**config.mk**
```make
export PLATFORM = ihp-sg13g2
export DESIGN_NAME = twiddle_fetch_ctrl_flat
export DESIGN_NICKNAME = d
export VERILOG_FILES = /design/src/rtl/twiddle_fetch_ctrl_if.sv /design/src/rtl/twiddle_fetch_ctrl.sv /design/src/flat_wrapper.sv
export SDC_FILE = /design/constraint.sdc
export NUM_CORES = 1
export LEC_CHECK = 0
export ABC_AREA = 0
export BUFFER_PORTS_ARGS = -buffer_cell sg13g2_buf_1
export CAP_MARGIN = 20
export CORE_MARGIN = 24
export CORE_UTILIZATION = 35
export DETAILED_ROUTE_END_ITERATION = 7
export PLACE_DENSITY = 0.53
export REMOVE_ABC_BUFFERS = 1
export SYNTH_ARGS = -nofsm -noshare
export SYNTH_HDL_FRONTEND = slang
export SYNTH_SLANG_ARGS = --single-unit
```
**constraint.sdc**
```tcl
create_clock -name clk -period 2 [get_ports clk]
set_clock_uncertainty 0.1 [all_clocks]
set_input_delay 0.5 -clock clk [delete_from_list [all_inputs] [get_ports clk]]
set_output_delay 0.5 -clock clk [all_outputs]
set_load 0.05 [all_outputs]
```
**src/rtl/twiddle_fetch_ctrl_if.sv**
```systemverilog
// Twiddle fetch bus: ROM read port plus the twiddle beat stream.
//   rom_addr              : registered ROM address {stage[2:0], idx[1:0]}
//   rom_re_data/im_data   : ROM read data for the address presented last cycle edge
//   tw_valid/tw_ready     : beat handshake; a beat transfers on a rising clk edge
//                           where tw_valid & tw_ready. While tw_valid is high and
//                           tw_ready is low the beat payload holds steady, and
//                           tw_valid never drops without a transfer.
//   tw_re/tw_im/tw_stage/tw_idx/tw_last : payload of the current beat
// master = the fetch controller, slave = ROM + consumer side.
interface twiddle_fetch_ctrl_if #(
    parameter int DW = 16
);
    logic [4:0]    rom_addr;
    logic [DW-1:0] rom_re_data;
    logic [DW-1:0] rom_im_data;
    logic          tw_valid;
    logic          tw_ready;
    logic [DW-1:0] tw_re;
    logic [DW-1:0] tw_im;
    logic [2:0]    tw_stage;
    logic [1:0]    tw_idx;
    logic          tw_last;

    modport master (
        output rom_addr, tw_valid, tw_re, tw_im, tw_stage, tw_idx, tw_last,
        input  rom_re_data, rom_im_data, tw_ready
    );

    modport slave (
        input  rom_addr, tw_valid, tw_re, tw_im, tw_stage, tw_idx, tw_last,
        output rom_re_data, rom_im_data, tw_ready
    );
endinterface

```
**src/rtl/twiddle_fetch_ctrl.sv**
```systemverilog
// Twiddle fetch controller: on start, reads 4*num_stages twiddle pairs from the
// real/imaginary ROMs in address order and streams them as tagged beats.
// Ports:
//   clk, rst_n     : clock, asynchronous active-low reset
//   start          : one-cycle run request (ignored unless idle and num_stages != 0)
//   num_stages     : number of stage groups to fetch (1..7), sampled with start
//   busy           : run in progress (cycle after accepted start .. last transfer)
//   done           : one-cycle pulse the cycle after the last transfer
//   state_dbg      : current FSM state (IDLE=0, FETCH=1, DRAIN=2)
//   bus            : ROM port and twiddle beat stream (master side)
module twiddle_fetch_ctrl #(
    parameter int DW    = 16,
    parameter int GROUP = 4
) (
    input  logic                 clk,
    input  logic                 rst_n,
    input  logic                 start,
    input  logic [2:0]           num_stages,
    output logic                 busy,
    output logic                 done,
    output logic [1:0]           state_dbg,
    twiddle_fetch_ctrl_if.master bus
);
    localparam int IDXW = $clog2(GROUP);
    localparam int AW   = 3 + IDXW;

    typedef enum logic [1:0] {
        IDLE  = 2'd0,
        FETCH = 2'd1,
        DRAIN = 2'd2
    } state_t;

    state_t          state;
    logic [AW-1:0]   rom_addr;
    logic            pend;       // a read was issued last edge; its data is on the ROM outputs now
    logic [2:0]      num_q;
    logic [2:0]      last_stage;
    logic [AW-1:0]   last_addr;

    // 2-entry beat FIFO
    logic [DW-1:0]   mem_re    [2];
    logic [DW-1:0]   mem_im    [2];
    logic [2:0]      mem_stage [2];
    logic [IDXW-1:0] mem_idx   [2];
    logic            mem_last  [2];
    logic            wr_ptr;
    logic            rd_ptr;
    logic [1:0]      count;

    logic            push;
    logic            pop;
    logic            valid;
    logic [2:0]      credit;
    logic            issue_ok;

    assign last_stage = num_q - 3'd1;
    assign last_addr  = {last_stage, IDXW'(GROUP - 1)};

    assign valid = (count != 2'd0);
    assign pop   = valid & bus.tw_ready;
    assign push  = pend;

    // Occupancy the next issued read will see when it lands: buffered beats
    // plus the read in flight, less the beat leaving this cycle.
    assign credit   = {1'b0, count} + {2'b00, pend} - {2'b00, pop};
    assign issue_ok = (credit < 3'd2);

    // Control FSM: owns address generation, run bookkeeping, busy/done
    always_ff @(posedge clk or negedge rst_n) begin
        if (!rst_n) begin
            state    <= IDLE;
            rom_addr <= '0;
            pend     <= 1'b0;
            num_q    <= 3'd0;
            busy     <= 1'b0;
            done     <= 1'b0;
        end else begin
            done <= 1'b0;
            pend <= 1'b0;
            case (state)
                IDLE: begin
                    if (start && (num_stages != 3'd0)) begin
                        state    <= FETCH;
                        num_q    <= num_stages;
                        rom_addr <= '0;
                        pend     <= 1'b1;
                        busy     <= 1'b1;
                    end
                end
                FETCH: begin
                    if (rom_addr == last_addr) begin
                        state <= DRAIN;
                    end else if (issue_ok) begin
                        rom_addr <= rom_addr + AW'(1);
                        pend     <= 1'b1;
                    end
                end
                DRAIN: begin
                    // Only the final beat carries the last tag, so its
                    // transfer closes the run.
                    if (pop && mem_last[rd_ptr]) begin
                        state <= IDLE;
                        busy  <= 1'b0;
                        done  <= 1'b1;
                    end
                end
                default: state <= IDLE;
            endcase
        end
    end

    // Beat FIFO: captures ROM data with its stage/idx tag the cycle after issue
    always_ff @(posedge clk or negedge rst_n) begin
        if (!rst_n) begin
            for (int i = 0; i < 2; i++) begin
                mem_re[i]    <= '0;
                mem_im[i]    <= '0;
                mem_stage[i] <= '0;
                mem_idx[i]   <= '0;
                mem_last[i]  <= 1'b0;
            end
            wr_ptr <= 1'b0;
            rd_ptr <= 1'b0;
            count  <= 2'd0;
        end else begin
            if (push) begin
                mem_re[wr_ptr]    <= bus.rom_re_data;
                mem_im[wr_ptr]    <= bus.rom_im_data;
                mem_stage[wr_ptr] <= rom_addr[AW-1:IDXW];
                mem_idx[wr_ptr]   <= rom_addr[IDXW-1:0];
                mem_last[wr_ptr]  <= (rom_addr == last_addr);
                wr_ptr            <= ~wr_ptr;
            end
            if (pop) begin
                rd_ptr <= ~rd_ptr;
            end
            count <= count + {1'b0, push} - {1'b0, pop};
        end
    end

    assign bus.rom_addr = rom_addr;
    assign bus.tw_valid = valid;
    assign bus.tw_re    = mem_re[rd_ptr];
    assign bus.tw_im    = mem_im[rd_ptr];
    assign bus.tw_stage = mem_stage[rd_ptr];
    assign bus.tw_idx   = mem_idx[rd_ptr];
    assign bus.tw_last  = mem_last[rd_ptr];
    assign state_dbg    = state;
endmodule

```
**src/flat_wrapper.sv**
```systemverilog
// flat-port wrapper written by rule: the top's interface ports become plain ports
module twiddle_fetch_ctrl_flat 
#(
    parameter int DW    = 16,
    parameter int GROUP = 4
)
  (clk, rst_n, start, num_stages, busy, done, state_dbg, bus_rom_addr, bus_tw_valid, bus_tw_re, bus_tw_im, bus_tw_stage, bus_tw_idx, bus_tw_last, bus_rom_re_data, bus_rom_im_data, bus_tw_ready);
  twiddle_fetch_ctrl_if #(.DW(DW)) bus_i ();
  input  logic clk;
  input  logic rst_n;
  input  logic start;
  input  logic [2:0] num_stages;
  output logic busy;
  output logic done;
  output logic [1:0] state_dbg;
  output wire logic [$bits(bus_i.rom_addr)-1:0] bus_rom_addr;
  output wire logic [$bits(bus_i.tw_valid)-1:0] bus_tw_valid;
  output wire logic [$bits(bus_i.tw_re)-1:0] bus_tw_re;
  output wire logic [$bits(bus_i.tw_im)-1:0] bus_tw_im;
  output wire logic [$bits(bus_i.tw_stage)-1:0] bus_tw_stage;
  output wire logic [$bits(bus_i.tw_idx)-1:0] bus_tw_idx;
  output wire logic [$bits(bus_i.tw_last)-1:0] bus_tw_last;
  input wire logic [$bits(bus_i.rom_re_data)-1:0] bus_rom_re_data;
  input wire logic [$bits(bus_i.rom_im_data)-1:0] bus_rom_im_data;
  input wire logic [$bits(bus_i.tw_ready)-1:0] bus_tw_ready;
  assign bus_rom_addr = bus_i.rom_addr;
  assign bus_tw_valid = bus_i.tw_valid;
  assign bus_tw_re = bus_i.tw_re;
  assign bus_tw_im = bus_i.tw_im;
  assign bus_tw_stage = bus_i.tw_stage;
  assign bus_tw_idx = bus_i.tw_idx;
  assign bus_tw_last = bus_i.tw_last;
  assign bus_i.rom_re_data = bus_rom_re_data;
  assign bus_i.rom_im_data = bus_rom_im_data;
  assign bus_i.tw_ready = bus_tw_ready;
  twiddle_fetch_ctrl #(.DW(DW), .GROUP(GROUP)) u_core (.clk(clk), .rst_n(rst_n), .start(start), .num_stages(num_stages), .busy(busy), .done(done), .state_dbg(state_dbg), .bus(bus_i));
endmodule
```
After elaboration in Yosys (flattened, before gate mapping)
Index checks and enable logic that the tools add are counted.

storage, ports and cells
  flip-flop bits (word level) = 93
  output and inout port bits = 48
  logic and storage cells = 99

cells by class
  $add $sub $neg = 6
  order comparisons = 4
  equality and inequality tests = 8
  muxes and demuxes = 45
  bitwise gates (word level) = 5
  reductions and logical operators = 12

operator list
  cell                 count
  $mux 16              7
  $bwmux 32            2
  $demux 16 s1         1
  $mux 5               3
  $mux 2               7
  $mux 3               4
  $mux 1               11
  $pmux 5 s2           1
  $ne 2x1->1 const B   4
  $bwmux 6             1
  $pmux 2 s3           1
  $reduce_and 3->1     2
  $reduce_bool 2->1    3
  $add 5x1->5 const B  1
  $eq 5x5->1           1
  $bwmux 4             1
  $ge 2x2->1 const B   2
  $not 1->2            2
  $pmux 1 s2           2
  $reduce_and 4->1     1
  $add 2x1->3          1
  $demux 3 s1          1
  $logic_and 1x1->1    3
  $lt 3x2->1 const B   1
  16 further kinds     17

Depth between registers and ports, before layout
  depth after elaboration = 7
  depth in mapped cells = 6
  gate-level depth less buffers = 5

Worst setup path before layout
No wires, ideal clock.

  kind = reg2out
  start = register u_core.rd_ptr
  end = output bus_tw_im[0]
  arrival = 870 ps
  data required time = 1400 ps
  setup slack = 530 ps
  stages on the path, launching flop included = 4
  buffers on the path = 2
  cell sequence = dfrbpq_1 -> buf_2 -> buf_1 -> mux2_1

on the way
  word-level cells in the longest chain between the ends = 4

ends and longest elaborated chain
  what                                        line                       RTL
  start: declaration                          twiddle_fetch_ctrl.sv:47   logic rd_ptr;
  start signal: assignment                    twiddle_fetch_ctrl.sv:135  rd_ptr <= ~rd_ptr;
  $not 1->2 (implied by the code)             twiddle_fetch_ctrl.sv:144  assign bus.tw_im = mem_im[rd_ptr];
  $mux 16 (implied by the code) (3 in a row)  twiddle_fetch_ctrl.sv:144
  end: declaration                            flat_wrapper.sv:19         output wire logic [$bits(bus_i.tw_im)-1:0] bus_tw_im;

Every way passes these cells. The select of a mux whose other input is x is not followed.

Final worst setup path
  start = register u_core.rd_ptr
  end = output bus_tw_im[8]

Same word-level chain as after synthesis.

==> metrics.txt <==
# TYPE chip_impl_metric gauge
chip_impl_info{name="outcome",value="finished, violations left"} 1
chip_impl_info{name="violations",value="max-fanout violations"} 1
chip_impl_metric{name="clk_latency",unit="ns"} 0.29
chip_impl_metric{name="clock_tree.buffer_depth",unit=""} 2
chip_impl_metric{name="count_of_buffers_from_port_buffering",unit=""} 86
chip_impl_info{name="cts_tree",value="done"} 1
chip_impl_metric{name="via_per_inst",unit=""} 5.993
chip_impl_metric{name="worst_slew_pin_slew",unit="ns"} 0.4335
chip_impl_metric{name="drive_gt1_frac",unit=""} 0.06236
chip_impl_metric{name="floorplan.rows",unit=""} 38
chip_impl_info{name="cts_root_buf",value="sg13g2_buf_8"} 1
chip_impl_metric{name="antenna_left",unit=""} 0
chip_impl_info{name="synth.most_common_cell",value="sg13g2_mux2_1"} 1
chip_impl_metric{name="timing.critical_path.buf_inv",unit=""} 2
chip_impl_info{name="synth_top_area_cell",value="sg13g2_dfrbpq_1"} 1
chip_impl_metric{name="max-slew-margin-rel",unit=""} 0.8271
chip_impl_info{name="crit_type",value="register to primary output"} 1
chip_impl_metric{name="yosys_register_bits",unit=""} 93
chip_impl_metric{name="final_max_slew_violation_count",unit=""} 0
chip_impl_metric{name="synth.top_cell.area_share",unit=""} 0.6027
chip_impl_metric{name="p_per_area",unit="nW/um^2"} 1035
chip_impl_metric{name="total_of_max_cap_violations",unit=""} 0
chip_impl_metric{name="globalRouteTotalUtil",unit=""} 0.04981
chip_impl_info{name="critPathSlowestCell",value="sg13g2_dfrbpq_1"} 1
chip_impl_metric{name="grt_first_pass_wirelength",unit="mm"} 21.22
chip_impl_metric{name="wl_per_cell",unit="um"} 31.76
chip_impl_metric{name="die_w",unit="um"} 195.0
chip_impl_info{name="worst_path_most_repeated_cell",value="sg13g2_buf_1"} 1
chip_impl_metric{name="antenna_found_initial",unit=""} 0
chip_impl_info{name="synth.area.top_cells",value="sg13g2_dfrbpq_1, sg13g2_mux2_1, sg13g2_nor2b_1"} 1
chip_impl_metric{name="cts_resized",unit=""} 0
chip_impl_metric{name="clk_pin_slew",unit="ns"} 0.03
chip_impl_metric{name="synth.distinct_cells",unit=""} 29
chip_impl_metric{name="cp_max_fo",unit=""} 8
chip_impl_metric{name="fin_setup_tns",unit="ns"} 0
chip_impl_info{name="cp-start-kind",value="register"} 1
chip_impl_metric{name="dr.first_iter.drc_count",unit=""} 96
chip_impl_info{name="grt_setup_unrepaired",value="false"} 1
chip_impl_metric{name="clock.fmax",unit="MHz"} 530.1
chip_impl_metric{name="place_hpwl",unit="mm"} 10.80
chip_impl_info{name="end_kind",value="primary output"} 1
chip_impl_metric{name="syn-instance-count",unit=""} 302
chip_impl_info{name="timing.critical_path.max_delay_family",value="buffers and inverters"} 1
chip_impl_metric{name="worst_ep_arrival_time",unit="ns"} 1.29
chip_impl_metric{name="fanout_violations",unit=""} 1
chip_impl_metric{name="ys_seq_area_frac",unit=""} 0.6027
chip_impl_metric{name="postCtsHoldBufs",unit=""} 0
chip_impl_metric{name="setup_viol",unit=""} 0
chip_impl_info{name="critical_path.cell_chain",value="buf_1, mux2_1, buf_1"} 1
chip_impl_metric{name="cts_inserted_buffers",unit=""} 17
chip_impl_metric{name="antennaDiodeCount",unit=""} 0
chip_impl_metric{name="floorplan.initialDensity",unit=""} 0.3583
chip_impl_metric{name="dieArea",unit="um^2"} 38010
chip_impl_metric{name="grt_pass1_vias",unit=""} 3036
chip_impl_metric{name="post_layout_nonfiller_instances",unit=""} 433
chip_impl_metric{name="io-pin-count",unit=""} 87
chip_impl_metric{name="ys_warn_count",unit=""} 1
chip_impl_metric{name="die_y",unit="um"} 195.0
chip_impl_info{name="synthTopCellsByCount",value="sg13g2_mux2_1, sg13g2_dfrbpq_1, sg13g2_nor2b_1, sg13g2_o21ai_1, sg13g2_nand2_1"} 1
chip_impl_metric{name="grt_max_degree",unit=""} 17
chip_impl_metric{name="critPathMaxStageDelay",unit="ns"} 0.29
chip_impl_metric{name="htreeDepth",unit=""} 4
chip_impl_metric{name="leakage",unit="nW"} 813.5
chip_impl_metric{name="nNetsFinal",unit=""} 471
chip_impl_metric{name="drtPass1Iterations",unit=""} 4
chip_impl_metric{name="ir_worst_vdd",unit="mV"} 6.153
chip_impl_metric{name="tapcells",unit=""} 0
chip_impl_info{name="min_path_type",value="register to register"} 1
chip_impl_metric{name="area.growth.synth_to_final",unit="%"} 20.45
chip_impl_metric{name="drt_drc_violations_left",unit=""} 0
chip_impl_metric{name="post-route-min-period",unit="ns"} 1.886
chip_impl_metric{name="fin_crit_sh",unit=""} 0.9432
chip_impl_metric{name="syn_area_per_cell",unit="um^2"} 25.03
chip_impl_metric{name="totalWireLength",unit="mm"} 13.75
chip_impl_info{name="yosys_most_used_dff",value="sg13g2_dfrbpq_1"} 1
chip_impl_metric{name="synthesis.area",unit="um^2"} 7559
chip_impl_metric{name="final-hold-violation-count",unit=""} 0
chip_impl_metric{name="placeableCoreArea",unit="um^2"} 21100
chip_impl_metric{name="post-cts-setup-buffers",unit=""} 0
chip_impl_metric{name="placed_cell_area",unit="um^2"} 8339
chip_impl_metric{name="post-place-cells",unit=""} 413
chip_impl_metric{name="detailroute.via_count",unit=""} 2595
chip_impl_metric{name="gr-total-overflow",unit=""} 0
chip_impl_metric{name="postLayoutCellArea",unit="um^2"} 9105
chip_impl_metric{name="place.gp.congestion",unit=""} 0.5252
chip_impl_metric{name="cp.required",unit="ns"} 1.40
chip_impl_metric{name="sinks_on_the_clock_net",unit=""} 93
## cells in the final DEF, fill, tap and decap left out
cell type | Yosys | routed
sg13g2_xnor2_1 | 5 | 5
sg13g2_nor2_1 | 3 | 3
sg13g2_a21o_1 | 2 | 2
sg13g2_nor3_1 | 3 | 3
sg13g2_nand2_1 | 10 | 10
sg13g2_nand3b_1 | 2 | 2
sg13g2_and2_1 | 1 | 1
sg13g2_nor2b_1 | 11 | 11
sg13g2_xor2_1 | 2 | 2
sg13g2_and4_2 | 1 | 1
sg13g2_or2_1 | 2 | 2
sg13g2_or4_2 | 1 | 1
sg13g2_nor2_2 | 1 | 1
sg13g2_a21oi_1 | 3 | 3
sg13g2_mux2_2 | 2 | 2
sg13g2_buf_8 | 1 | 1
sg13g2_or2_2 | 1 | 1
sg13g2_o21ai_1 | 11 | 11
sg13g2_nand4_1 | 2 | 2
sg13g2_nand3_1 | 6 | 6
sg13g2_a22oi_1 | 1 | 1
sg13g2_inv_1 | 4 | 7
sg13g2_buf_16 | 0 | 16
sg13g2_dfrbpq_1 | 93 | 93
sg13g2_mux2_1 | 114 | 114
sg13g2_buf_2 | 4 | 3
sg13g2_nand2b_1 | 5 | 5
sg13g2_buf_4 | 2 | 1
sg13g2_buf_1 | 8 | 122
sg13g2_nor4_1 | 1 | 1
## layout make-up
type                    instances  area [um^2]
flip-flops and latches         93         4556
repair buffers                126        927.2
inverters                       4        21.77
multi-input cells             190         2834
fillers                      1235        11990
clock buffers                  17        749.3
clock inverters                 3        16.33
## kinds of logic (layout without fill, tap and decap cells)
group	after synthesis	in the layout	synth area share
AO/OA/AOI/OAI	17	17	0.02160
buffers and inverters	19	150	0.02232
multiplexers	116	116	0.2789
XOR/XNOR	7	7	0.01344
flip-flops	93	93	0.6027
AND/OR/NAND/NOR	50	50	0.06097
## metrics by stage
step,power [mW],worst slack (ns),util,hold slack (ns)
after floorplan,6.969,0.1931,-,0.1623
after global placement,7.743,0.3990,0.3953,0.1715
after detailed placement,7.773,0.3758,0.3953,0.1753
after CTS,9.557,0.06840,0.4315,0.1832
after global routing,9.877,0.0001852,0.4315,0.1920
final,9.424,0.1136,0.4315,0.1830
## tightest hold or removal path, cell delays in order (launching register included)
cell             delay, ns
sg13g2_dfrbpq_1       0.18
sg13g2_nand2_1        0.04
sg13g2_o21ai_1        0.04
## flip-flops by register name, indices dropped and copies added (netlist names), 2 cells and up
register	cells
u_core.mem_im	32
u_core.mem_idx	4
u_core.mem_stage	6
u_core.num_q	3
u_core.state_dbg	2
u_core.bus.rom_addr	5
u_core.count	2
u_core.mem_re	32
u_core.mem_last	2
## metal layers
metal	wire length, um	GRT usage	vias up
Metal1	-	-	1413
Metal2	6989	0.1143	1170
Metal3	6718	0.08751	12
Metal4	45	0	0
Metal5	0	0	-
## power breakdown
part	switching (mW)	internal (mW)	total, mW
Sequential	0.355	3.79	4.14
Clock	0.555	1.20	1.76
Combinational	2.00	1.53	3.53
Total	2.91	6.52	9.42
## worst paths after layout
path / depth (start not counted) / from / endpoint / slack, ns
min: 2 / u_core.mem_idx[2] / u_core.mem_idx[2] / 0.18
max in group asynchronous: 3 / rst_n / u_core.mem_re[4] / 0.88
min reg2reg: 2 / u_core.mem_idx[2] / u_core.mem_idx[2] / 0.18
max: 3 / u_core.rd_ptr / bus_tw_im[8] / 0.11
max reg2reg: 3 / u_core.pend / u_core.mem_re[25] / 0.61
min in group asynchronous: 2 / rst_n / u_core.mem_re[5] / 0.54
No activity file was read; power rests on OpenSTA's default activity.
